This design was run with a modified .lib file in place of the original IHP SG13G2 PDK's. Gate delays, capacitances and power were changed (see the excerpt below), so these are not the results of the original IHP SG13G2. The PDK's .lef, .gds and wire RC files are unchanged.

**src/rtl/popcount_window_accum_pkg.sv**
```systemverilog
// popacc_pkg: shared types and helpers for popcount_window_accum.
//   popacc_state_e   - accumulator FSM states (IDLE, ACCUM, HOLD)
//   POPACC_MAX_CNT   - default largest legal popcount value
//   popacc_clog2     - ceil(log2(v)) for parameter arithmetic
//   popacc_sum_w_ok  - elaboration-time check that SUM_W cannot overflow
package popacc_pkg;

    typedef enum logic [1:0] {
        IDLE  = 2'd0,
        ACCUM = 2'd1,
        HOLD  = 2'd2
    } popacc_state_e;

    localparam int unsigned POPACC_MAX_CNT = 32;

    function automatic int unsigned popacc_clog2(input int unsigned v);
        int unsigned r;
        int unsigned x;
        r = 0;
        x = (v > 0) ? v - 1 : 0;
        while (x > 0) begin
            r = r + 1;
            x = x >> 1;
        end
        return r;
    endfunction

    // The sum of WINDOW counts of at most 2**CNT_W-1 each must fit in SUM_W.
    function automatic bit popacc_sum_w_ok(input int unsigned cnt_w,
                                           input int unsigned window,
                                           input int unsigned sum_w);
        return sum_w >= cnt_w + popacc_clog2(window);
    endfunction

endpackage

```
**src/rtl/popcount_window_accum_if.sv**
```systemverilog
// popacc_if: count-in / sum-out handshake bundle of popcount_window_accum.
//   cnt_i, cnt_valid_i, cnt_ready_o      - input count stream (valid/ready)
//   sum_o, above_o, sum_valid_o, sum_ready_i - window result stream (valid/ready)
// Modports: slave = accumulator side, master = producer/consumer side.
interface popacc_if #(
    parameter int unsigned CNT_W = 6,
    parameter int unsigned SUM_W = 10
);
    logic [CNT_W-1:0] cnt_i;
    logic             cnt_valid_i;
    logic             cnt_ready_o;
    logic [SUM_W-1:0] sum_o;
    logic             sum_valid_o;
    logic             sum_ready_i;
    logic             above_o;

    modport slave (
        input  cnt_i, cnt_valid_i, sum_ready_i,
        output cnt_ready_o, sum_o, sum_valid_o, above_o
    );

    modport master (
        output cnt_i, cnt_valid_i, sum_ready_i,
        input  cnt_ready_o, sum_o, sum_valid_o, above_o
    );
endinterface

```
**src/rtl/popcount_window_accum_clamp.sv**
```systemverilog
// popacc_clamp: combinational saturation of an incoming popcount word.
//   cnt_i  - raw count word
//   cnt_o  - min(cnt_i, MAX_CNT)
//   over_o - high when cnt_i exceeded MAX_CNT (error pulse, not sticky)
module popacc_clamp
    import popacc_pkg::*;
#(
    parameter int unsigned CNT_W   = 6,
    parameter int unsigned MAX_CNT = POPACC_MAX_CNT
) (
    input  logic [CNT_W-1:0] cnt_i,
    output logic [CNT_W-1:0] cnt_o,
    output logic             over_o
);
    localparam logic [CNT_W-1:0] MAX_C = CNT_W'(MAX_CNT);

    assign over_o = (cnt_i > MAX_C);
    assign cnt_o  = over_o ? MAX_C : cnt_i;
endmodule

```
**src/rtl/popcount_window_accum.sv**
```systemverilog
// popcount_window_accum: sums WINDOW consecutive popcount words and presents
// the window sum with a threshold flag on a valid/ready output.
// Ports:
//   clk, rst_n  - clock, synchronous active-low reset
//   bus         - popacc_if.slave: cnt_i/cnt_valid_i/cnt_ready_o in,
//                 sum_o/above_o/sum_valid_o/sum_ready_i out
//   clear_i     - synchronous abort of the current window (highest priority)
//   thresh_i    - threshold, sampled on the cycle the window completes
//   err_o       - sticky: a count above MAX_CNT was accepted
//   peak_o      - largest clamped count of the last window
//                 (only when POPACC_PEAK_TRACK_EN is defined)
//
// State | Meaning
// IDLE  | waiting for the first sample of a window
// ACCUM | samples 1..WINDOW-1 accepted, summing
// HOLD  | window sum presented, input stalled until output handshake
module popcount_window_accum
    import popacc_pkg::*;
#(
    parameter int unsigned CNT_W   = 6,
    parameter int unsigned WINDOW  = 16,
    parameter int unsigned SUM_W   = 10,
    parameter int unsigned MAX_CNT = POPACC_MAX_CNT
) (
    input  logic             clk,
    input  logic             rst_n,
    popacc_if.slave          bus,
    input  logic             clear_i,
    input  logic [SUM_W-1:0] thresh_i,
`ifdef POPACC_PEAK_TRACK_EN
    output logic [CNT_W-1:0] peak_o,
`endif
    output logic             err_o
);
    localparam int unsigned N_W = popacc_clog2(WINDOW) + 1;
    localparam logic [N_W-1:0] LAST_N = N_W'(WINDOW - 1);

    if (!popacc_sum_w_ok(CNT_W, WINDOW, SUM_W)) begin : g_sum_w_check
        $error("popcount_window_accum: SUM_W too narrow for CNT_W and WINDOW");
    end

    if (WINDOW < 2) begin : g_window_check
        $error("popcount_window_accum: WINDOW must be at least 2");
    end

    popacc_state_e    state_q;
    logic [SUM_W-1:0] acc_q;
    logic [N_W-1:0]   n_q;
    logic [SUM_W-1:0] sum_q;
    logic             sum_valid_q;
    logic             above_q;
    logic             err_q;
    logic             ready_q;

    logic [CNT_W-1:0] cnt_clamped;
    logic             cnt_over;
    logic [SUM_W-1:0] acc_d;
    logic             above_d;
    logic             in_xfer;
    logic             out_xfer;

    popacc_clamp #(
        .CNT_W   (CNT_W),
        .MAX_CNT (MAX_CNT)
    ) u_clamp (
        .cnt_i  (bus.cnt_i),
        .cnt_o  (cnt_clamped),
        .over_o (cnt_over)
    );

    assign in_xfer  = bus.cnt_valid_i & ready_q;
    assign out_xfer = sum_valid_q & bus.sum_ready_i;
    assign acc_d    = acc_q + {{(SUM_W-CNT_W){1'b0}}, cnt_clamped};
    // Threshold compare includes the final sample of the window.
    assign above_d  = (acc_d >= thresh_i);

`ifdef POPACC_PEAK_TRACK_EN
    logic [CNT_W-1:0] peak_acc_q;
    logic [CNT_W-1:0] peak_acc_d;
    logic [CNT_W-1:0] peak_q;

    assign peak_acc_d = (cnt_clamped > peak_acc_q) ? cnt_clamped : peak_acc_q;

    always_ff @(posedge clk) begin
        if (!rst_n || clear_i) begin
            peak_acc_q <= '0;
            peak_q     <= '0;
        end else begin
            case (state_q)
                IDLE: begin
                    if (in_xfer) peak_acc_q <= cnt_clamped;
                end
                ACCUM: begin
                    if (in_xfer) begin
                        peak_acc_q <= peak_acc_d;
                        if (n_q == LAST_N) peak_q <= peak_acc_d;
                    end
                end
                HOLD: begin
                    if (out_xfer) begin
                        peak_acc_q <= '0;
                        peak_q     <= '0;
                    end
                end
                default: begin
                    peak_acc_q <= '0;
                    peak_q     <= '0;
                end
            endcase
        end
    end

    assign peak_o = peak_q;
`endif

    always_ff @(posedge clk) begin
        if (!rst_n) begin
            state_q     <= IDLE;
            acc_q       <= '0;
            n_q         <= '0;
            sum_q       <= '0;
            sum_valid_q <= 1'b0;
            above_q     <= 1'b0;
            err_q       <= 1'b0;
            ready_q     <= 1'b0;
        end else if (clear_i) begin
            // Abort wins over any transfer on either side this cycle.
            state_q     <= IDLE;
            acc_q       <= '0;
            n_q         <= '0;
            sum_valid_q <= 1'b0;
            above_q     <= 1'b0;
            err_q       <= 1'b0;
            ready_q     <= 1'b1;
        end else begin
            if (in_xfer && cnt_over) err_q <= 1'b1;
            case (state_q)
                IDLE: begin
                    ready_q <= 1'b1;
                    if (in_xfer) begin
                        acc_q   <= {{(SUM_W-CNT_W){1'b0}}, cnt_clamped};
                        n_q     <= N_W'(1);
                        state_q <= ACCUM;
                    end
                end
                ACCUM: begin
                    if (in_xfer) begin
                        acc_q <= acc_d;
                        n_q   <= n_q + N_W'(1);
                        if (n_q == LAST_N) begin
                            sum_q       <= acc_d;
                            above_q     <= above_d;
                            sum_valid_q <= 1'b1;
                            ready_q     <= 1'b0;
                            state_q     <= HOLD;
                        end
                    end
                end
                HOLD: begin
                    if (out_xfer) begin
                        sum_valid_q <= 1'b0;
                        acc_q       <= '0;
                        n_q         <= '0;
                        ready_q     <= 1'b1;
                        state_q     <= IDLE;
                    end
                end
                default: begin
                    state_q <= IDLE;
                    ready_q <= 1'b0;
                end
            endcase
        end
    end

    assign bus.cnt_ready_o = ready_q;
    assign bus.sum_o       = sum_q;
    assign bus.sum_valid_o = sum_valid_q;
    assign bus.above_o     = above_q;
    assign err_o           = err_q;
endmodule

```
**src/flat_wrapper.sv**
```systemverilog
// flat-port wrapper written by rule: the top's interface ports become plain ports
module popcount_window_accum_flat import popacc_pkg::*;
#(
    parameter int unsigned CNT_W   = 6,
    parameter int unsigned WINDOW  = 16,
    parameter int unsigned SUM_W   = 10,
    parameter int unsigned MAX_CNT = POPACC_MAX_CNT
)
  (clk, rst_n, clear_i, thresh_i, err_o, bus_cnt_i, bus_cnt_valid_i, bus_sum_ready_i, bus_cnt_ready_o, bus_sum_o, bus_sum_valid_o, bus_above_o);
  popacc_if #(.CNT_W(CNT_W), .SUM_W(SUM_W)) bus_i ();
  input  logic clk;
  input  logic rst_n;
  input  logic clear_i;
  input  logic [SUM_W-1:0] thresh_i;
  output logic err_o;
  input wire logic [$bits(bus_i.cnt_i)-1:0] bus_cnt_i;
  input wire logic [$bits(bus_i.cnt_valid_i)-1:0] bus_cnt_valid_i;
  input wire logic [$bits(bus_i.sum_ready_i)-1:0] bus_sum_ready_i;
  output wire logic [$bits(bus_i.cnt_ready_o)-1:0] bus_cnt_ready_o;
  output wire logic [$bits(bus_i.sum_o)-1:0] bus_sum_o;
  output wire logic [$bits(bus_i.sum_valid_o)-1:0] bus_sum_valid_o;
  output wire logic [$bits(bus_i.above_o)-1:0] bus_above_o;
  assign bus_i.cnt_i = bus_cnt_i;
  assign bus_i.cnt_valid_i = bus_cnt_valid_i;
  assign bus_i.sum_ready_i = bus_sum_ready_i;
  assign bus_cnt_ready_o = bus_i.cnt_ready_o;
  assign bus_sum_o = bus_i.sum_o;
  assign bus_sum_valid_o = bus_i.sum_valid_o;
  assign bus_above_o = bus_i.above_o;
  popcount_window_accum #(.CNT_W(CNT_W), .WINDOW(WINDOW), .SUM_W(SUM_W), .MAX_CNT(MAX_CNT)) u_core (.clk(clk), .rst_n(rst_n), .bus(bus_i), .clear_i(clear_i), .thresh_i(thresh_i), .err_o(err_o));
endmodule
```
**config.mk**
```make
export PLATFORM = ihp-sg13g2
export DESIGN_NAME = popcount_window_accum_flat
export DESIGN_NICKNAME = d
export VERILOG_FILES = /design/src/rtl/popcount_window_accum_pkg.sv /design/src/rtl/popcount_window_accum_if.sv /design/src/rtl/popcount_window_accum_clamp.sv /design/src/rtl/popcount_window_accum.sv /design/src/flat_wrapper.sv
export SDC_FILE = /design/constraint.sdc
export NUM_CORES = 1
export LEC_CHECK = 0
export ABC_CLOCK_PERIOD_IN_PS = 10000
export BUFFER_PORTS_ARGS = -buffer_cell sg13g2_buf_2
export CAP_MARGIN = 40
export CORE_MARGIN = 20
export CORE_UTILIZATION = 35
export DETAILED_ROUTE_END_ITERATION = 6
export HOLD_SLACK_MARGIN = 0.02
export LIB_FILES = /design/modified/sg13g2_stdcell_typ_1p20V_25C.lib
export MAX_ROUTING_LAYER = Metal4
export RECOVER_POWER = 25
export SETUP_SLACK_MARGIN = 0.1
export SYNTH_ARGS = -nofsm -noshare
export SYNTH_HDL_FRONTEND = slang
export SYNTH_SLANG_ARGS = --single-unit
```
**constraint.sdc**
```tcl
create_clock -name clk -period 10 [get_ports clk]
set_clock_uncertainty 0.2 [all_clocks]
set_input_delay 3 -clock clk [delete_from_list [all_inputs] [get_ports clk]]
set_output_delay 3 -clock clk [all_outputs]
set_load 0.05 [all_outputs]
```
**ihp-sg13g2_excerpts/config.mk**
```make
# From ihp-sg13g2/config.mk (excerpt)
# The design's config.mk overrides what is set with ?=.
export DONT_USE_CELLS += \
sg13g2_lgcp_1 \
sg13g2_sighold \
sg13g2_slgcp_1 \
sg13g2_dfrbp_2
export MIN_ROUTING_LAYER    ?= Metal2
export MAX_ROUTING_LAYER    ?= Metal5
```
**ihp-sg13g2_excerpts/tech.lef**
```lef
# From ihp-sg13g2/lef/sg13g2_tech.lef (excerpt)
LAYER Metal2
  TYPE ROUTING ;
  DIRECTION VERTICAL ;
  PITCH 0.48 ;
  WIDTH 0.20 ;
END Metal2
LAYER Metal3
  TYPE ROUTING ;
  DIRECTION HORIZONTAL ;
  PITCH 0.42 ;
  WIDTH 0.20 ;
END Metal3
LAYER Metal4
  TYPE ROUTING ;
  DIRECTION VERTICAL ;
  PITCH 0.48 ;
  WIDTH 0.20 ;
END Metal4
LAYER Metal5
  TYPE ROUTING ;
  DIRECTION HORIZONTAL ;
  PITCH 0.42 ;
  WIDTH 0.20 ;
END Metal5
# From ihp-sg13g2/lef/sg13g2_stdcell.lef (excerpt)
SITE CoreSite
  CLASS CORE ;
  SIZE 0.48 BY 3.78 ;
END CoreSite
```
**ihp-sg13g2_excerpts/setRC.tcl**
```tcl
# From ihp-sg13g2/setRC.tcl (excerpt)
# Resistance in kohm and capacitance in pF, per um of wire. Final timing uses extracted values instead.
set_layer_rc -layer Metal2 -resistance 2.53519E-03 -capacitance 1.69121E-04
set_layer_rc -layer Metal3 -resistance 1.54329E-03 -capacitance 1.82832E-04
set_layer_rc -layer Metal4 -resistance 6.31424E-04 -capacitance 1.66454E-04
set_layer_rc -layer Metal5 -resistance 6.84051E-04 -capacitance 8.57431E-05
set_wire_rc -signal -resistance 2.07259E-03 -capacitance 1.73072E-04
set_wire_rc -clock -resistance 2.48603E-03 -capacitance 1.44812E-04
```
**ihp-sg13g2_excerpts/modified/cells.lib**
```liberty
/* Modified .lib (not the original IHP SG13G2 values) */
/* An excerpt, not the whole library; the values are the modified ones that the flow read. It holds,
   for a selection of cell families, the type with the most instances after synthesis (run 1). It
   also covers part of the worst setup path after layout (run 1). Delay tables are given for some
   arcs of that path, cut to the rows and columns near its slews and loads. Of an arc's conditions,
   only those that set its delay on the path are kept. Further tables are examples, with their first
   few index points only. Other cells, attributes and tables are omitted. */
/* /design/modified/sg13g2_stdcell_typ_1p20V_25C.lib (modified) */
library (sg13g2_stdcell_typ_1p20V_25C) {
  delay_model : table_lookup;
  capacitive_load_unit (1,pf);
  leakage_power_unit : "1pW";
  time_unit : "1ns";
  voltage_unit : "1V";
  nom_voltage : 1.2;
  power_lut_template (POWER_7x7ds1) {
    variable_1 : input_transition_time;
    variable_2 : total_output_net_capacitance;
  }
  lu_table_template (TIMING_DELAY_7x7ds1) {
    variable_1 : input_net_transition;
    variable_2 : total_output_net_capacitance;
  }
  power_lut_template (passive_POWER_7x1ds1) {
    variable_1 : input_transition_time;
  }
  cell (sg13g2_a21oi_1) {
    area : 9.072;
    cell_leakage_power : 62.9624;
    pin (Y) {
      direction : "output";
      function : "!((A1*A2)+B1)";
      internal_power () {
        related_pin : "B1";
        rise_power (POWER_7x7ds1) {
          index_1 ("0.0186, 0.0966, 0.174");
          index_2 ("0.001, 0.0234, 0.039");
          values ( \
            "0.00138901, 0.00166615, 0.00164058", \
            "0.00135219, 0.00151201, 0.00154175", \
            "0.00144758, 0.00146459, 0.00150145" \
          );
        }
      }
    }
    pin (A1) {
      direction : "input";
      capacitance : 0.00427977;
      rise_capacitance : 0.00424001;
      fall_capacitance : 0.00431953;
    }
    pin (A2) {
      direction : "input";
      capacitance : 0.00433028;
      rise_capacitance : 0.00439606;
      fall_capacitance : 0.00426449;
    }
    pin (B1) {
      direction : "input";
      capacitance : 0.00408717;
      rise_capacitance : 0.0041873;
      fall_capacitance : 0.00398706;
    }
  }
  cell (sg13g2_a221oi_1) {
    area : 14.5152;
    pin (Y) {
      direction : "output";
      function : "!((A1*A2)+(B1*B2)+C1)";
      timing () {
        related_pin : "B1";
        timing_sense : negative_unate;
        timing_type : combinational;
        when : "(A1 * !A2 * B2 * !C1)";
        cell_fall (TIMING_DELAY_7x7ds1) {
          index_1 ("0.0966, 0.174");
          index_2 ("0.001, 0.0234");
          values ( \
            "0.0942269, 0.223098", \
            "0.118718, 0.268668" \
          );
        }
      }
    }
    pin (A1) {
      direction : "input";
      capacitance : 0.0042125;
      rise_capacitance : 0.00417657;
      fall_capacitance : 0.00424843;
    }
    pin (A2) {
      direction : "input";
      capacitance : 0.00426351;
      rise_capacitance : 0.00433208;
      fall_capacitance : 0.00419495;
    }
    pin (B1) {
      direction : "input";
      capacitance : 0.00415283;
      rise_capacitance : 0.00414102;
      fall_capacitance : 0.00416465;
    }
    pin (B2) {
      direction : "input";
      capacitance : 0.00428924;
      rise_capacitance : 0.00438106;
      fall_capacitance : 0.00419743;
    }
    pin (C1) {
      direction : "input";
      capacitance : 0.00405538;
      rise_capacitance : 0.00416539;
      fall_capacitance : 0.00394537;
    }
  }
  cell (sg13g2_a22oi_1) {
    area : 10.8486;
    pin (Y) {
      direction : "output";
      function : "!((A1*A2)+(B1*B2))";
      timing () {
        related_pin : "B1";
        timing_sense : negative_unate;
        timing_type : combinational;
        when : "(A1 * !A2)";
        cell_fall (TIMING_DELAY_7x7ds1) {
          index_1 ("0.0186, 0.0966");
          index_2 ("0.0234, 0.039");
          values ( \
            "0.161678, 0.239659", \
            "0.207126, 0.286016" \
          );
        }
      }
    }
    pin (A1) {
      direction : "input";
      capacitance : 0.00440713;
      rise_capacitance : 0.00437441;
      fall_capacitance : 0.00443984;
    }
    pin (A2) {
      direction : "input";
      capacitance : 0.00439588;
      rise_capacitance : 0.00446883;
      fall_capacitance : 0.00432295;
    }
    pin (B1) {
      direction : "input";
      capacitance : 0.00431378;
      rise_capacitance : 0.00450857;
      fall_capacitance : 0.00411899;
    }
    pin (B2) {
      direction : "input";
      capacitance : 0.00428185;
      rise_capacitance : 0.00437188;
      fall_capacitance : 0.00419184;
    }
  }
  cell (sg13g2_and2_1) {
    area : 9.072;
    cell_leakage_power : 90.8226;
    pin (X) {
      direction : "output";
      function : "(A*B)";
      timing () {
        related_pin : "A";
        timing_sense : positive_unate;
        timing_type : combinational;
        cell_rise (TIMING_DELAY_7x7ds1) {
          index_1 ("0.0186, 0.0966, 0.174");
          index_2 ("0.001, 0.0234");
          values ( \
            "0.0815459, 0.166151", \
            "0.121139, 0.206941", \
            "0.147122, 0.23394" \
          );
        }
      }
    }
    pin (A) {
      direction : "input";
      capacitance : 0.0030765;
      rise_capacitance : 0.00307869;
      fall_capacitance : 0.0030743;
    }
    pin (B) {
      direction : "input";
      capacitance : 0.00306871;
      rise_capacitance : 0.00313329;
      fall_capacitance : 0.00300412;
    }
  }
  cell (sg13g2_buf_1) {
    area : 7.2576;
    cell_leakage_power : 68.3965;
    pin (X) {
      direction : "output";
      function : "A";
    }
    pin (A) {
      direction : "input";
      capacitance : 0.00242183;
      rise_capacitance : 0.00245322;
      fall_capacitance : 0.00239043;
    }
  }
  cell (sg13g2_buf_2) {
    area : 9.072;
    pin (X) {
      direction : "output";
      function : "A";
      timing () {
        related_pin : "A";
        timing_sense : positive_unate;
        timing_type : combinational;
        cell_rise (TIMING_DELAY_7x7ds1) {
          index_1 ("0.0186, 0.0966, 0.174");
          index_2 ("0.001, 0.0468, 0.078");
          values ( \
            "0.0627965, 0.141346, 0.190363", \
            "0.104729, 0.18449, 0.233453", \
            "0.131861, 0.21328, 0.262319" \
          );
        }
      }
    }
    pin (A) {
      direction : "input";
      capacitance : 0.00280261;
      rise_capacitance : 0.00284941;
      fall_capacitance : 0.00275581;
    }
  }
  cell (sg13g2_dfrbpq_1) {
    area : 48.9888;
    cell_leakage_power : 418.623;
    pin (Q) {
      direction : "output";
      function : "IQ";
      timing () {
        related_pin : "CLK";
        timing_sense : non_unate;
        timing_type : rising_edge;
        cell_rise (TIMING_DELAY_7x7ds1) {
          index_1 ("0.0186, 0.0966, 0.174");
          index_2 ("0.001, 0.0234");
          values ( \
            "0.268857, 0.381076", \
            "0.333479, 0.446687", \
            "0.377629, 0.49063" \
          );
        }
      }
    }
    pin (CLK) {
      direction : "input";
      capacitance : 0.0026312;
      rise_capacitance : 0.00282088;
      fall_capacitance : 0.00240989;
      internal_power () {
        rise_power (passive_POWER_7x1ds1) {
          index_1 ("0.0186, 0.0966");
          values ( \
            "0.0118201, 0.0114067" \
          );
        }
      }
    }
    pin (D) {
      direction : "input";
      capacitance : 0.00134864;
      rise_capacitance : 0.00133905;
      fall_capacitance : 0.00135823;
    }
    pin (RESET_B) {
      direction : "input";
      capacitance : 0.00483233;
      rise_capacitance : 0.00484176;
      fall_capacitance : 0.00482446;
    }
    ff (IQ,IQN) {
      clear : "RESET_B'";
      clocked_on : "CLK";
      next_state : "D";
    }
  }
  cell (sg13g2_inv_1) {
    area : 5.4432;
    cell_leakage_power : 27.0914;
    pin (Y) {
      direction : "output";
      function : "!(A)";
      timing () {
        related_pin : "A";
        timing_sense : negative_unate;
        timing_type : combinational;
        cell_rise (TIMING_DELAY_7x7ds1) {
          index_1 ("0.0186, 0.0966");
          index_2 ("0.001, 0.0234");
          values ( \
            "0.0289962, 0.119705", \
            "0.0561651, 0.179604" \
          );
        }
      }
    }
    pin (A) {
      direction : "input";
      capacitance : 0.00358431;
      rise_capacitance : 0.003649;
      fall_capacitance : 0.00351964;
    }
  }
  cell (sg13g2_mux2_1) {
    area : 18.144;
    cell_leakage_power : 160.12;
    pin (X) {
      direction : "output";
      function : "(!S*A0)+(S*A1)";
      timing () {
        related_pin : "A0";
        timing_sense : positive_unate;
        timing_type : combinational;
        cell_rise (TIMING_DELAY_7x7ds1) {
          index_1 ("0.0186, 0.0966");
          index_2 ("0.001, 0.0234, 0.039");
          values ( \
            "0.150082, 0.284237, 0.368562", \
            "0.217546, 0.352333, 0.436842" \
          );
        }
      }
    }
    pin (A0) {
      direction : "input";
      capacitance : 0.00308641;
      rise_capacitance : 0.00313354;
      fall_capacitance : 0.00303927;
    }
    pin (A1) {
      direction : "input";
      capacitance : 0.00320192;
      rise_capacitance : 0.00324886;
      fall_capacitance : 0.00315498;
    }
    pin (S) {
      direction : "input";
      capacitance : 0.00560584;
      rise_capacitance : 0.00565721;
      fall_capacitance : 0.00555447;
    }
  }
  cell (sg13g2_nand2_1) {
    area : 7.2576;
    cell_leakage_power : 44.6851;
    pin (Y) {
      direction : "output";
      function : "!(A*B)";
      timing () {
        related_pin : "A";
        timing_sense : negative_unate;
        timing_type : combinational;
        cell_rise (TIMING_DELAY_7x7ds1) {
          index_1 ("0.0186, 0.0966, 0.174");
          index_2 ("0.001, 0.0234, 0.039");
          values ( \
            "0.0270344, 0.103364, 0.154814", \
            "0.0520097, 0.15412, 0.207406", \
            "0.0644734, 0.194337, 0.253986" \
          );
        }
      }
    }
    pin (A) {
      direction : "input";
      capacitance : 0.00279935;
      rise_capacitance : 0.00283981;
      fall_capacitance : 0.00275889;
    }
    pin (B) {
      direction : "input";
      capacitance : 0.00288878;
      rise_capacitance : 0.00300315;
      fall_capacitance : 0.00277439;
    }
  }
  cell (sg13g2_nor2_1) {
    area : 7.2576;
    cell_leakage_power : 52.2418;
    pin (Y) {
      direction : "output";
      function : "!(A+B)";
      internal_power () {
        related_pin : "B";
        rise_power (POWER_7x7ds1) {
          index_1 ("0.0186, 0.0966");
          index_2 ("0.001, 0.0234");
          values ( \
            "0.00234026, 0.00277798", \
            "0.00225287, 0.00251261" \
          );
        }
      }
    }
    pin (A) {
      direction : "input";
      capacitance : 0.00297987;
      rise_capacitance : 0.00295194;
      fall_capacitance : 0.0030078;
    }
    pin (B) {
      direction : "input";
      capacitance : 0.00286068;
      rise_capacitance : 0.00293291;
      fall_capacitance : 0.00278843;
    }
  }
  cell (sg13g2_nor3_2) {
    area : 16.3296;
    pin (Y) {
      direction : "output";
      function : "!(A+B+C)";
      timing () {
        related_pin : "C";
        timing_sense : negative_unate;
        timing_type : combinational;
        cell_rise (TIMING_DELAY_7x7ds1) {
          index_1 ("0.0966, 0.174, 0.3294, 0.6408");
          index_2 ("0.001, 0.0468");
          values ( \
            "0.130016, 0.528909", \
            "0.156689, 0.586148", \
            "0.193336, 0.697151", \
            "0.246294, 0.878728" \
          );
        }
      }
    }
    pin (A) {
      direction : "input";
      capacitance : 0.0056445;
      rise_capacitance : 0.00558003;
      fall_capacitance : 0.00570896;
    }
    pin (B) {
      direction : "input";
      capacitance : 0.00563676;
      rise_capacitance : 0.00563515;
      fall_capacitance : 0.00563837;
    }
    pin (C) {
      direction : "input";
      capacitance : 0.00546041;
      rise_capacitance : 0.00562829;
      fall_capacitance : 0.00529253;
    }
  }
  cell (sg13g2_o21ai_1) {
    area : 9.072;
    cell_leakage_power : 60.7872;
    pin (Y) {
      direction : "output";
      function : "!((A1+A2)*B1)";
      timing () {
        related_pin : "A1";
        timing_sense : negative_unate;
        timing_type : combinational;
        cell_fall (TIMING_DELAY_7x7ds1) {
          index_1 ("0.3294, 0.6408, 1.263");
          index_2 ("0.001, 0.0234, 0.039");
          values ( \
            "0.186155, 0.425097, 0.551018", \
            "0.229779, 0.548525, 0.701181", \
            "0.278451, 0.723329, 0.922984" \
          );
        }
      }
    }
    pin (A1) {
      direction : "input";
      capacitance : 0.00421444;
      rise_capacitance : 0.00433023;
      fall_capacitance : 0.00409865;
    }
    pin (A2) {
      direction : "input";
      capacitance : 0.00417575;
      rise_capacitance : 0.00440942;
      fall_capacitance : 0.00394207;
    }
    pin (B1) {
      direction : "input";
      capacitance : 0.00401204;
      rise_capacitance : 0.00412453;
      fall_capacitance : 0.00389955;
    }
  }
  cell (sg13g2_or3_1) {
    area : 12.7008;
    cell_leakage_power : 107.292;
    pin (X) {
      direction : "output";
      function : "(A+B+C)";
    }
    pin (A) {
      direction : "input";
      capacitance : 0.00347627;
      rise_capacitance : 0.00349045;
      fall_capacitance : 0.0034621;
    }
    pin (B) {
      direction : "input";
      capacitance : 0.00338702;
      rise_capacitance : 0.00343627;
      fall_capacitance : 0.00333778;
    }
    pin (C) {
      direction : "input";
      capacitance : 0.00322013;
      rise_capacitance : 0.00334918;
      fall_capacitance : 0.00309109;
    }
  }
  cell (sg13g2_or4_1) {
    area : 14.5152;
    pin (X) {
      direction : "output";
      function : "(A+B+C+D)";
      timing () {
        related_pin : "C";
        timing_sense : positive_unate;
        timing_type : combinational;
        cell_fall (TIMING_DELAY_7x7ds1) {
          index_1 ("0.174, 0.3294, 0.6408");
          index_2 ("0.001, 0.0234");
          values ( \
            "0.349699, 0.494235", \
            "0.405454, 0.554879", \
            "0.487436, 0.646112" \
          );
        }
      }
    }
    pin (A) {
      direction : "input";
      capacitance : 0.00346772;
      rise_capacitance : 0.00348537;
      fall_capacitance : 0.00345007;
    }
    pin (B) {
      direction : "input";
      capacitance : 0.00334618;
      rise_capacitance : 0.00339322;
      fall_capacitance : 0.00329916;
    }
    pin (C) {
      direction : "input";
      capacitance : 0.00330228;
      rise_capacitance : 0.0033706;
      fall_capacitance : 0.00323398;
    }
    pin (D) {
      direction : "input";
      capacitance : 0.00319227;
      rise_capacitance : 0.003332;
      fall_capacitance : 0.00305253;
    }
  }
  cell (sg13g2_tiehi) {
    area : 7.2576;
    cell_leakage_power : 31.3557;
    pin (L_HI) {
      direction : "output";
      function : "1";
    }
  }
  cell (sg13g2_xnor2_1) {
    area : 14.5152;
    cell_leakage_power : 87.6452;
    pin (Y) {
      direction : "output";
      function : "!(A^B)";
      timing () {
        related_pin : "B";
        timing_sense : non_unate;
        timing_type : combinational;
        cell_rise (TIMING_DELAY_7x7ds1) {
          index_1 ("0.3294, 0.6408, 1.263");
          index_2 ("0.001, 0.0234");
          values ( \
            "0.185189, 0.490587", \
            "0.236736, 0.635898", \
            "0.302312, 0.835014" \
          );
        }
      }
    }
    pin (A) {
      direction : "input";
      capacitance : 0.00618397;
      rise_capacitance : 0.00622048;
      fall_capacitance : 0.00614746;
    }
    pin (B) {
      direction : "input";
      capacitance : 0.00559714;
      rise_capacitance : 0.00562057;
      fall_capacitance : 0.00557371;
    }
  }
}
```
(results with the modified .lib)
* Yosys cells after proc, flatten, opt, wreduce, memory -nomap -nowiden
Index checks and enable logic that the tools add are counted.
** Operators by class
- Add/sub/neg operators :: 2
- Order comparisons :: 2
- Equal/unequal tests :: 10
- Multiplexer cells :: 23
- Bitwise logic cells :: 4
- Reduce and logical (&&, ||, !) cells :: 11
** Operator list (number)
- 2-to-1 mux 10 bit :: 3
- one-hot mux 10 bit (3 select lines) :: 1
- AND reduction 4 bit :: 4
- 2-to-1 mux 5 bit :: 3
- one-hot mux 5 bit (3 select lines) :: 1
- adder 10 x 6 -> 10 bit :: 1
- >= comparator 10 bit :: 1
- != test 3 x 2 -> 1 bit (second input constant) :: 3
- 2-to-1 mux 2 bit :: 4
- != test 2 x 1 -> 1 bit (second input constant) :: 4
- 2-to-1 mux 1 bit :: 7
- greater-than comparator 6 bit (second input constant) :: 1
- 2-to-1 mux 6 bit :: 1
- one-hot mux 2 bit (3 select lines) :: 1
- AND reduction 3 bit :: 2
- adder 5 x 1 -> 5 bit (second input constant) :: 1
- equality test 5 x 4 -> 1 bit (second input constant) :: 1
- one-hot mux 1 bit (3 select lines) :: 1
- nonzero test 3 bit :: 1
- AND 1 bit :: 2
- equality test 2 x 1 -> 1 bit (second input constant) :: 1
- equality test 2 bit (second input constant) :: 1
- logical NOT 2 bit :: 1
- inverter 1 bit :: 2
- 4 further kinds :: 4
** Word-level totals
- Bits in registers :: 31
- Input port bits :: 21
- Output and inout port bits :: 14
- Logic and storage cells :: 60

* Logic depth before layout (Yosys ltp)
Gate-level depths: netlist (run 1).
- Word-level depth :: 5
- Mapped depth :: 11
- Depth with buffers taken out :: 9

* Hierarchy
A second synthesis (run 1) with hierarchy kept.
** Second synthesis, totals
- Cell total of the unflattened synthesis :: 323
- Area total of the unflattened synthesis :: 4337.9 µm²
** By module, submodules not included
- popcount_window_accum :: times used 1, cells each 313, area each 4245.4 µm², sequential area each 1518.7 µm²
- popacc_clamp :: times used 1, cells each 10, area each 92.5 µm², sequential area each 0.0 µm²

* Least setup slack after synthesis (run 1)
No wires, ideal clock.
- Path type :: input port to flip-flop
- From :: input port bus_cnt_i[1]
- To :: register u_core.above_q, in the netlist u_core.bus.above_o
- Library setup time :: 243 ps
- Arrival time :: 5486 ps
- Data required time :: 9557 ps
- Setup slack :: 4071 ps
- Stages :: 11
- Path buffers :: 2
- Cell sequence :: buf_16 -> a22oi_1 -> or3_1 -> buf_4 -> a221oi_1 -> o21ai_1 -> nor3_2 -> xnor2_1 -> nor2_2 -> nor3_2 -> a221oi_1
** On the way
- Cells in the longest elaborated chain, start to end :: 4
** RTL lines
- start: declaration :: RTL line flat_wrapper.sv:16 : input wire logic [$bits(bus_i.cnt_i)-1:0] bus_cnt_i;
- greater-than comparator 6 bit :: RTL line popcount_window_accum_clamp.sv:17 : assign over_o = (cnt_i > MAX_C);
- 2-to-1 mux 6 bit (*) :: RTL line popcount_window_accum_clamp.sv:18 : assign cnt_o = over_o ? MAX_C : cnt_i;
- adder 10 x 6 -> 10 bit (*) :: RTL line popcount_window_accum.sv:73 : assign acc_d = acc_q + {{(SUM_W-CNT_W){1'b0}}, cnt_clamped};
- >= comparator 10 bit (*) :: RTL line popcount_window_accum.sv:75 : assign above_d = (acc_d >= thresh_i);
- end signal: assignment :: RTL line popcount_window_accum.sv:152 : above_q <= above_d;
- end: declaration :: RTL line popcount_window_accum.sv:51 : logic above_q;
Every way passes the cells marked *; elsewhere a longest branch is shown, timed or not.
A chain may end at the register's enable or synchronous reset.

* Worst setup path after layout (run 1)
- From :: input port bus_cnt_i[0]
- To :: register u_core.above_q, in the netlist u_core.bus.above_o
The elaborated chain is that of the path after synthesis.

* Cells and area after synthesis (run 1), for the excerpt's cell types
** Cells by type
- nor2_1 :: number 47, total area 341.1 µm²
- dfrbpq_1 :: number 31, total area 1518.7 µm²
- a21oi_1 :: number 31, total area 281.2 µm²
- o21ai_1 :: number 26, total area 235.9 µm²
- nand2_1 :: number 23, total area 166.9 µm²
- inv_1 :: number 16, total area 87.1 µm²
- and2_1 :: number 15, total area 136.1 µm²
- a22oi_1 :: number 14, total area 151.9 µm²
- buf_1 :: number 14, total area 101.6 µm²
- a221oi_1 :: number 13, total area 188.7 µm²
- xnor2_1 :: number 6, total area 87.1 µm²
- mux2_1 :: number 4, total area 72.6 µm²
- or3_1 :: number 4, total area 50.8 µm²
- nor3_2 :: number 2, total area 32.7 µm²
- or4_1 :: number 2, total area 29.0 µm²
- buf_2 :: number 1, total area 9.1 µm²
- tiehi :: number 1, total area 7.3 µm²
- other types (18) :: number 70, total area 780.2 µm²
- total :: number 320, total area 4277.8 µm²

* Cell delays on the worst setup path of the routed design (run 1)
Extracted parasitics: loads include the wires, and delays are computed at the effective capacitance, not at the whole load.
** Start of the path
- Path type :: input port to flip-flop
- Arrival at the input port :: 3.0000 ns
** Arc by arc
- buf_2 :: arc A -> X, edges rise -> rise, wire delay to the input 0.0000 ns, slew at the input 0.0001 ns, output load 0.0274 pF, cell delay 0.0977 ns, output arrival 3.0977 ns
- a22oi_1 :: arc B1 -> Y, edges rise -> fall, wire delay to the input 0.0003 ns, slew at the input 0.0723 ns, output load 0.0256 pF, cell delay 0.2038 ns, output arrival 3.3019 ns
- or4_1 :: arc C -> X, edges fall -> fall, wire delay to the input 0.0004 ns, slew at the input 0.2614 ns, output load 0.0112 pF, cell delay 0.4484 ns, output arrival 3.7506 ns
- a221oi_1 :: arc B1 -> Y, edges fall -> rise, wire delay to the input 0.0001 ns, slew at the input 0.1149 ns, output load 0.0179 pF, cell delay 0.3432 ns, output arrival 4.0939 ns
- o21ai_1 :: arc A1 -> Y, edges rise -> fall, wire delay to the input 0.0004 ns, slew at the input 0.3425 ns, output load 0.0340 pF, cell delay 0.5163 ns, output arrival 4.6106 ns
- nor3_2 :: arc C -> Y, edges fall -> rise, wire delay to the input 0.0003 ns, slew at the input 0.4056 ns, output load 0.0238 pF, cell delay 0.4721 ns, output arrival 5.0829 ns
- xnor2_1 :: arc B -> Y, edges rise -> rise, wire delay to the input 0.0002 ns, slew at the input 0.4259 ns, output load 0.0169 pF, cell delay 0.4391 ns, output arrival 5.5222 ns
- nor2_2 :: arc B -> Y, edges rise -> fall, wire delay to the input 0.0002 ns, slew at the input 0.3650 ns, output load 0.0068 pF, cell delay 0.1624 ns, output arrival 5.6848 ns
- nor3_2 :: arc C -> Y, edges fall -> rise, wire delay to the input 0.0001 ns, slew at the input 0.1284 ns, output load 0.0064 pF, cell delay 0.1892 ns, output arrival 5.8742 ns
- a221oi_1 :: arc B1 -> Y, edges rise -> fall, wire delay to the input 0.0001 ns, slew at the input 0.1697 ns, output load 0.0042 pF, cell delay 0.1388 ns, output arrival 6.0131 ns
** At the end point
- Arrival time :: 6.0131 ns
- Data required time :: 9.8183 ns
- Setup slack :: 3.8052 ns

(results with the modified .lib)
==> flow_summary_export.csv, run 1 <==
group,metric,value,unit
critical_path,ff2ff_path_depth,9,
synthesis,ys_seq_area_frac,0.355,
die,dieArea,0.0227,mm²
route,wl_per_cell,21.4,µm
synthesis,yosys_register_bits,31,
route,routed-via-count,2322,
critical_path,start_kind,"input port",
clocking,cts_made_buffers,9,
sta,rsz0062_at_grt,"false",
sta,slew_headroom,0.691,
cells_and_area,syn2layout_area_growth,14.0,%
grt,grt_pass1_wl,13.6,mm
die,die_h,151,µm
critical_path,max_stage_delay,0.52,ns
route,first_pass_iters,4,
critical_path,cp_max_fo,6,
sta,post-route-min-period,6.19,ns
critical_path,critPathRequiredTime,9.82,ns
outcome,status,"finished, final reports clean",
critical_path,rrSetupSlack,6.01,ns
critical_path,critPathArrivalTime,6.01,ns
cells_and_area,utilization,0.417,
critical_path,worst_path_max_delay_cell,"o21ai_1",
route,drc,0,
place,pre_cts_ws,3.59,ns
die,die_w,151,µm
place,io_buffers,34,
grt,first_global_vias,2357,
route,drt_iter0_markers,124,
cells_and_area,postLayoutCellArea,0.00488,mm²
route,ant_nets,0,
route,metal3_length,3.56,mm
sta,period_share,0.619,
critical_path,r2r_end,"u_core.bus.above_o$_SDFFE_PP0P_",
clocking,cts.clk_slew.worst_paths,0.04,ns
critical_path,setup.worst_path.end,"u_core.bus.above_o$_SDFFE_PP0P_",
grt,grt_remaining_overflow,0,
grt,grt_max_degree,9,
sta,finalMaxSlewViolations,0,
synthesis,synth.avg_cell_area,13.4,µm²
critical_path,r2r_start,"u_core.acc_q[0]$_SDFFE_PP0P_",
sta,worst_slack,3.81,ns
clocking,clkSinkCount,31,
clocking,postCtsHoldBufs,0,
clocking,cts_buffer_depth,2,
clocking,cts_tree,"done",
sta,timing_worst_slew_pin_value,0.774,ns
place,gp_congestion,0.589,
grt,antenna_found_initial,0,
pwr,power_density,53.5,mW/mm²
clocking,htreeDepth,3,
cells_and_area,final_nets,418,
route,wl_metal2,4.78,mm
sta,drv_fanout,0,
job,maxCapViolations,0,
cells_and_area,antenna_cells,0,
sta,timing.fmax,0.161,GHz
die,num_rows,28,
die,taps,0,
sta,hold_viol,0,
clocking,clock-root-buffer,"buf_4",
synthesis,syn-instance-count,320,
cells_and_area,drive_gt1_frac,0.106,
place,dpl-instance-area,0.00476,mm²
clocking,postCtsSetupRepairBufs,0,
synthesis,netlist_area,0.00428,mm²
place,dp_hpwl,6.76,mm
route,viasPerCell,5.86,
synthesis,yosys_warnings,1,
route,wirelength,8.49,mm
sta,totalNegativeSetupSlack,0,ns
die,num_io_pins,35,
cells_and_area,final_common_cell,"nor2_1",
pwr,p_leak,240,nW
die,initial_core_util,0.366,
grt,track_usage,0.0731,
critical_path,crit_start,"bus_cnt_i[0]",
synthesis,synth_cell_type_count,35,
route,route.metal4.wl,142,µm
die,coreArea,0.0117,mm²
pwr,power,0.261,mW
critical_path,crit_chain,"buf_2 > a22oi_1 > or4_1 > a221oi_1 > o21ai_1 > nor3_2 > xnor2_1 > nor2_2 > nor3_2 > a221oi_1",
cells_and_area,layout_common_cells,"nor2_1, a21oi_1, buf_1, dfrbpq_1, tiehi",
clocking,clk_latency,0.26,ns
cells_and_area,fill_cells,794,
cells_and_area,final-seq-area,0.00152,mm²
cells_and_area,multi_input_area,0.00247,mm²
synthesis,ys.flop_type,"dfrbpq_1",
hold_path,hold_path.class,"register to register",
critical_path,end_kind,"register",
pwr,peakVddDrop,0.489,mV
critical_path,path_class,"input port to register",
clocking,cts_resized,0,
sta,finalSetupViolations,0,
==> critical path: cells and delay by family <==
| kind | cells | cell delay, ns |
|---|---|---|
| simple gates | 4 | 1.27 |
| xor+xnor | 1 | 0.44 |
| buf+inv | 1 | 0.10 |
| compound gates | 4 | 1.20 |
==> synth_stat cells, types with 4 or more instances <==
library cell  count  area [µm²]
a21o_1            8         102
a21oi_1          31         281
a221oi_1         13         189
a22oi_1          14         152
and2_1           15         136
buf_1            14         102
dfrbpq_1         31        1520
inv_1            16        87.1
mux2_1            4        72.6
nand2_1          23         167
nand2b_1          9        81.6
nand3_1           5        45.4
nor2_1           47         341
nor2_2            4        43.5
nor2b_1           7        63.5
nor3_1           17         154
o21ai_1          26         236
or2_1             4        36.3
or3_1             4        50.8
xnor2_1           6        87.1
==> cells by family after synthesis <==
| family | count (synthesis) | synth area share |
|---|---|---|
| DFF | 31 | 0.355 |
| xor gates and xnor gates | 9 | 0.0305 |
| other | 1 | 0.00170 |
| and+or+nand+nor | 149 | 0.306 |
| AOI/OAI and AO/OA | 92 | 0.224 |
| buffers and inverters | 34 | 0.0657 |
| muxes | 4 | 0.0170 |
==> routing by layer <==
| metal | share of wire | GRT usage |
|---|---|---|
| Metal2 | 0.56 | 0.135 |
| Metal3 | 0.42 | 0.0814 |
| Metal4 | 0.017 | 0 |
| Metal5 | 0 | - |
==> state kept, by name (all words and copies together), names as in the netlist <==
| register | count |
|---|---|
| u_core.acc_q | 10 |
| u_core.bus.above_o | 1 |
| u_core.bus.cnt_ready_o | 1 |
| u_core.bus.sum_o | 10 |
| u_core.bus.sum_valid_o | 1 |
| u_core.err_o | 1 |
| u_core.n_q | 5 |
| u_core.state_q | 2 |
==> through the flow <==
step / instances / hold WS, ns
after detailed placement: 386 / 0.314
after floorplan: 350 / 0.330
after global placement: 386 / 0.293
after global routing: 396 / 0.365
after CTS: 396 / 0.335
final: 396 / 0.325
==> cell type report <==
type                            count  area share
Timing Repair Buffer               54      0.0889
Sequential cell                    31       0.311
Multi-Input combinational cell    254       0.507
Clock buffer                       10      0.0287
Inverter                           16      0.0179
Tie cell                           31      0.0461
==> power by group <==
part / switching [mW] / total [mW] / internal (mW)
Combinational: 0.0178 / 0.0255 / 0.00762
Clock: 0.0304 / 0.0538 / 0.0232
Sequential: 0.00118 / 0.182 / 0.180
==> worst min-delay path by stage <==
stage / to / depth (start not counted) / from
6_report: u_core.err_o$_SDFFE_PP0P_ / 2 / u_core.err_o$_SDFFE_PP0P_
5_1_grt: u_core.err_o$_SDFFE_PP0P_ / 2 / u_core.err_o$_SDFFE_PP0P_
4_1_cts: u_core.err_o$_SDFFE_PP0P_ / 2 / u_core.err_o$_SDFFE_PP0P_
3_5_place_dp: u_core.err_o$_SDFFE_PP0P_ / 2 / u_core.err_o$_SDFFE_PP0P_
3_3_place_gp: u_core.err_o$_SDFFE_PP0P_ / 2 / u_core.err_o$_SDFFE_PP0P_
2_1_floorplan: u_core.n_q[3]$_SDFFE_PP0P_ / 2 / u_core.n_q[3]$_SDFFE_PP0P_
Power figures use the tool's default switching activity.
==> run 2: changes to the inputs <==
--- a/config.mk
+++ b/config.mk
@@ -5,7 +5,7 @@
 export SDC_FILE = /design/constraint.sdc
 export NUM_CORES = 1
 export LEC_CHECK = 0
-export ABC_CLOCK_PERIOD_IN_PS = 10000
+export ABC_CLOCK_PERIOD_IN_PS = 6200
 export BUFFER_PORTS_ARGS = -buffer_cell sg13g2_buf_2
 export CAP_MARGIN = 40
 export CORE_MARGIN = 20
==> constraint.sdc (replaced) <==
create_clock -name clk -period 6.2 [get_ports clk]
set_clock_uncertainty 0.2 [all_clocks]
set_input_delay 1.86 -clock clk [delete_from_list [all_inputs] [get_ports clk]]
set_output_delay 1.86 -clock clk [all_outputs]
set_load 0.05 [all_outputs]
(results with the modified .lib)
==> flow_summary_export.csv, run 2 (synthesized netlist as in run 1, its figures left out) <==
group,metric,value,unit
outcome,status,"finished, final reports clean",
sta,hold_viol,0,
route,first_pass_iters,4,
place,io_buffers,34,
grt,grt_max_degree,9,
cells_and_area,postLayoutCellArea,0.00490,mm²
clocking,postCtsSetupRepairBufs,0,
grt,antenna_found_initial,0,
die,coreArea,0.0117,mm²
clocking,clock-root-buffer,"buf_4",
route,drt_iter0_markers,145,
clocking,postCtsHoldBufs,0,
clocking,cts_buffer_depth,2,
die,taps,0,
place,dpl-instance-area,0.00478,mm²
pwr,power_density,86.5,mW/mm²
cells_and_area,antenna_cells,0,
route,wirelength,8.75,mm
route,ant_nets,0,
grt,track_usage,0.0747,
critical_path,path_class,"input port to register",
sta,timing_worst_slew_pin_value,0.799,ns
cells_and_area,final_nets,421,
place,place_inst,389,
route,wl_per_cell,21.9,µm
clocking,clk_latency,0.26,ns
clocking,htreeDepth,3,
die,num_io_pins,35,
die,num_rows,28,
grt,grt_remaining_overflow,0,
sta,slew_headroom,0.681,
cells_and_area,instances_no_fill,399,
pwr,peakVddDrop,0.801,mV
clocking,clkSinkCount,31,
pwr,power,0.424,mW
clocking,cts_made_buffers,9,
grt,grt_pass1_wl,13.8,mm
route,viasPerCell,5.92,
die,dieArea,0.0227,mm²
clocking,cts.clk_slew.worst_paths,0.05,ns
sta,totalNegativeSetupSlack,0,ns
critical_path,ff2ff_path_depth,9,
cells_and_area,syn2layout_area_growth,14.5,%
route,routed-via-count,2361,
grt,first_global_vias,2320,
critical_path,end_kind,"register",
hold_path,whs_path_depth,2,
pwr,p_leak,241,nW
critical_path,critPathArrivalTime,4.88,ns
cells_and_area,layout_common_cells,"nor2_1, buf_1, a21oi_1, dfrbpq_1, tiehi",
clocking,cts_resized,0,
sta,period_share,0.814,
sta,finalMaxSlewViolations,0,
place,dp_hpwl,6.96,mm
die,initial_core_util,0.366,
sta,drv_fanout,0,
die,die_w,151,µm
die,die_h,151,µm
sta,timing.fmax,0.198,GHz
cells_and_area,fill_cells,773,
sta,post-route-min-period,5.05,ns
hold_path,hold_path.class,"register to register",
job,maxCapViolations,0,
cells_and_area,final_common_cell,"nor2_1",
place,gp_congestion,0.588,
clocking,cts_tree,"done",
sta,finalSetupViolations,0,
route,drc,0,
critical_path,critPathRequiredTime,6.03,ns
sta,rsz0062_at_grt,"false",
critical_path,cp_max_fo,6,
critical_path,start_kind,"input port",
cells_and_area,drive_gt1_frac,0.105,
[run 2: changes by cell type in the layout (fill, tap and decap cells not counted)]
| cell | change |
|---|---|
| buf_1 | +3 |
[run 2: area by class of cell]
type / count / area [µm²] / area share
Inverter: 16 / 87.1 / 0.0178
Clock buffer: 10 / 140 / 0.0285
Timing Repair Buffer: 57 / 455 / 0.0930
Multi-Input combinational cell: 254 / 2470 / 0.505
Tie cell: 31 / 225 / 0.0459
Sequential cell: 31 / 1520 / 0.310
[run 2: path summary, 6_finish.rpt]
path	from	end	slack, ns
worst max-delay path	bus_cnt_i[0]	u_core.bus.above_o$_SDFFE_PP0P_	1.15
worst min-delay path	u_core.err_o$_SDFFE_PP0P_	u_core.err_o$_SDFFE_PP0P_	0.31
worst max register to register	u_core.acc_q[0]$_SDFFE_PP0P_	u_core.bus.above_o$_SDFFE_PP0P_	2.20
worst min register to register	u_core.err_o$_SDFFE_PP0P_	u_core.err_o$_SDFFE_PP0P_	0.31
[run 2: stage by stage]
stage,setup WS [ns],hold slack (ns),util
after floorplan,1.41,0.330,-
after global placement,1.04,0.293,0.409
after detailed placement,0.931,0.300,0.409
after CTS,1.18,0.320,0.421
after global routing,0.940,0.339,0.419
final,1.15,0.313,0.419
[run 2: report_power, final]
group          internal (mW)  switching, mW
registers              0.291        0.00180
clock network         0.0375         0.0520
logic                 0.0123         0.0290
[run 2: layer usage]
metal | GRT usage | routed length, µm | vias up
Metal1 | - | - | 1270
Metal2 | 0.138 | 4920 | 1046
Metal3 | 0.0822 | 3610 | 45
Metal4 | 0.00103 | 220 | 0
Metal5 | - | 0 | -
[run 2: critical path, stage by stage]
cell	delay (ns)
buf_2	0.10
a22oi_1	0.22
or4_1	0.45
a221oi_1	0.35
o21ai_1	0.53
nor3_2	0.47
xnor2_1	0.42
nor2_2	0.16
nor3_2	0.18
a221oi_1	0.13
==> run 3: changes to the inputs <==
--- a/config.mk
+++ b/config.mk
@@ -5,7 +5,7 @@
 export SDC_FILE = /design/constraint.sdc
 export NUM_CORES = 1
 export LEC_CHECK = 0
-export ABC_CLOCK_PERIOD_IN_PS = 6200
+export ABC_CLOCK_PERIOD_IN_PS = 4800
 export BUFFER_PORTS_ARGS = -buffer_cell sg13g2_buf_2
 export CAP_MARGIN = 40
 export CORE_MARGIN = 20
==> constraint.sdc (replaced) <==
create_clock -name clk -period 4.8 [get_ports clk]
set_clock_uncertainty 0.2 [all_clocks]
set_input_delay 1.44 -clock clk [delete_from_list [all_inputs] [get_ports clk]]
set_output_delay 1.44 -clock clk [all_outputs]
set_load 0.05 [all_outputs]
(results with the modified .lib)
==> flow_summary_export.csv, run 3 (synthesized netlist as in run 1, its figures left out) <==
group,metric,value,unit
pwr,peakVddDrop,1.17,mV
job,maxCapViolations,0,
clocking,htreeDepth,3,
outcome,status,"finished, final reports clean",
route,drc,0,
critical_path,start_kind,"input port",
sta,finalMaxSlewViolations,0,
route,routed-via-count,2376,
place,io_buffers,34,
grt,first_global_vias,2318,
die,dieArea,0.0227,mm²
critical_path,end_kind,"register",
critical_path,r2r_end,"u_core.bus.above_o$_SDFFE_PP0P_",
critical_path,cp_max_fo,8,
pwr,power_density,111,mW/mm²
grt,grt_remaining_overflow,0,
route,viasPerCell,5.95,
hold_path,hold_path.class,"register to register",
sta,totalNegativeSetupSlack,0,ns
die,num_rows,28,
clocking,postCtsSetupRepairBufs,0,
die,taps,0,
sta,period_share,0.889,
clocking,cts_made_buffers,9,
critical_path,worst-path-buf-inv,2,
clocking,clock-root-buffer,"buf_4",
grt,grt_pass1_wl,13.8,mm
die,die_w,151,µm
die,num_io_pins,35,
grt,grt_max_degree,9,
place,place_inst,389,
critical_path,crit_chain,"buf_2 > a22oi_1 > or3_1 > buf_1 > a221oi_1 > nor2_1 > xnor2_1 > a21o_1 > a22oi_1 > nand4_1 > a221oi_1",
sta,hold_viol,0,
cells_and_area,drive_gt1_frac,0.105,
clocking,postCtsHoldBufs,0,
hold_path,whs_path_depth,2,
route,wl_per_cell,21.7,µm
cells_and_area,fill_cells,779,
cells_and_area,layout_common_cells,"nor2_1, buf_1, a21oi_1, dfrbpq_1, tiehi",
sta,finalSetupViolations,0,
cells_and_area,instances_no_fill,399,
clocking,clkSinkCount,31,
critical_path,max_stage_delay,0.41,ns
sta,post-route-min-period,4.27,ns
sta,timing_worst_slew_pin_value,0.809,ns
critical_path,path_class,"input port to register",
grt,antenna_found_initial,0,
hold_path,hp-start,"u_core.err_o$_SDFFE_PP0P_",
pwr,power,0.545,mW
critical_path,cp_top_family,"compound AO/OA/AOI/OAI gates",
die,die_h,151,µm
critical_path,critPathArrivalTime,4.07,ns
cells_and_area,syn2layout_area_growth,14.5,%
route,wirelength,8.64,mm
die,initial_core_util,0.366,
place,gp_congestion,0.589,
route,ant_nets,0,
place,dp_hpwl,6.87,mm
sta,rsz0062_at_grt,"false",
hold_path,min_to,"u_core.err_o$_SDFFE_PP0P_",
critical_path,worst_path_max_delay_cell,"a221oi_1",
cells_and_area,final_nets,421,
clocking,cts_buffer_depth,2,
clocking,cts.clk_slew.worst_paths,0.04,ns
pwr,p_leak,240,nW
critical_path,ff2ff_path_depth,10,
route,drt_iter0_markers,120,
route,first_pass_iters,4,
clocking,cts_tree,"done",
sta,drv_fanout,0,
grt,track_usage,0.0742,
clocking,cts_resized,0,
critical_path,critPathRequiredTime,4.60,ns
cells_and_area,final_common_cell,"nor2_1",
die,coreArea,0.0117,mm²
critical_path,rrSetupSlack,1.18,ns
sta,timing.fmax,0.234,GHz
sta,slew_headroom,0.677,
cells_and_area,antenna_cells,0,
critical_path,r2r_start,"u_core.acc_q[0]$_SDFFE_PP0P_",
clocking,clk_latency,0.26,ns
[run 3: worst max path at each step]
stage                     cells past startpoint  slack, ns         start                               to
after floorplan                              11       0.43  bus_cnt_i[1]  u_core.bus.above_o$_SDFFE_PP0P_
after global placement                       11       0.37  bus_cnt_i[0]  u_core.bus.above_o$_SDFFE_PP0P_
after detailed placement                     11       0.27  bus_cnt_i[0]  u_core.bus.above_o$_SDFFE_PP0P_
after CTS                                    11       0.53  bus_cnt_i[0]  u_core.bus.above_o$_SDFFE_PP0P_
after global routing                         11       0.31  bus_cnt_i[0]  u_core.bus.above_o$_SDFFE_PP0P_
final                                        11       0.53  bus_cnt_i[0]  u_core.bus.above_o$_SDFFE_PP0P_
[run 3: layer usage]
layer | wire (µm) | up-vias | track usage | part of all wire
Metal1 | - | 1280 | - | -
Metal4 | 99 | 0 | 0 | 0.011
Metal5 | 0 | - | - | 0
Metal2 | 4900 | 1065 | 0.138 | 0.57
Metal3 | 3650 | 31 | 0.0819 | 0.42
[run 3: cell type report]
type | instances | area [µm²] | share of cell area
clock buffers | 10 | 140 | 0.0285
tie cells | 31 | 225 | 0.0459
multi-input cells | 254 | 2470 | 0.505
repair buffers | 57 | 455 | 0.0930
flip-flops and latches | 31 | 1520 | 0.310
inverters | 16 | 87.1 | 0.0178
[run 3: report_power, final]
group | switching [mW] | internal, mW
Sequential | 0.00254 | 0.376
Combinational | 0.0375 | 0.0158
Clock | 0.0649 | 0.0484
Total | 0.105 | 0.440
[run 3: per-stage QoR]
| step | setup WS [ns] | area, µm² | hold slack (ns) | utilization |
|---|---|---|---|---|
| 2_1_floorplan | 0.431 | 4500 | 0.330 | - |
| 3_3_place_gp | 0.374 | 4780 | 0.286 | 0.409 |
| 3_5_place_dp | 0.273 | 4780 | 0.297 | 0.409 |
| 4_1_cts | 0.533 | 4920 | 0.321 | 0.421 |
| 5_1_grt | 0.308 | 4900 | 0.360 | 0.419 |
| 6_report | 0.533 | 4900 | 0.306 | 0.419 |
[run 3: worst register-to-register path, stage delays in order, from the launching register on]
cell and delay (ns):
dfrbpq_1 0.51, a22oi_1 0.34, or3_1 0.37, buf_1 0.18, a221oi_1 0.41, nor2_1 0.38, xnor2_1 0.28, a21o_1 0.19
a22oi_1 0.11, nand4_1 0.20, a221oi_1 0.21
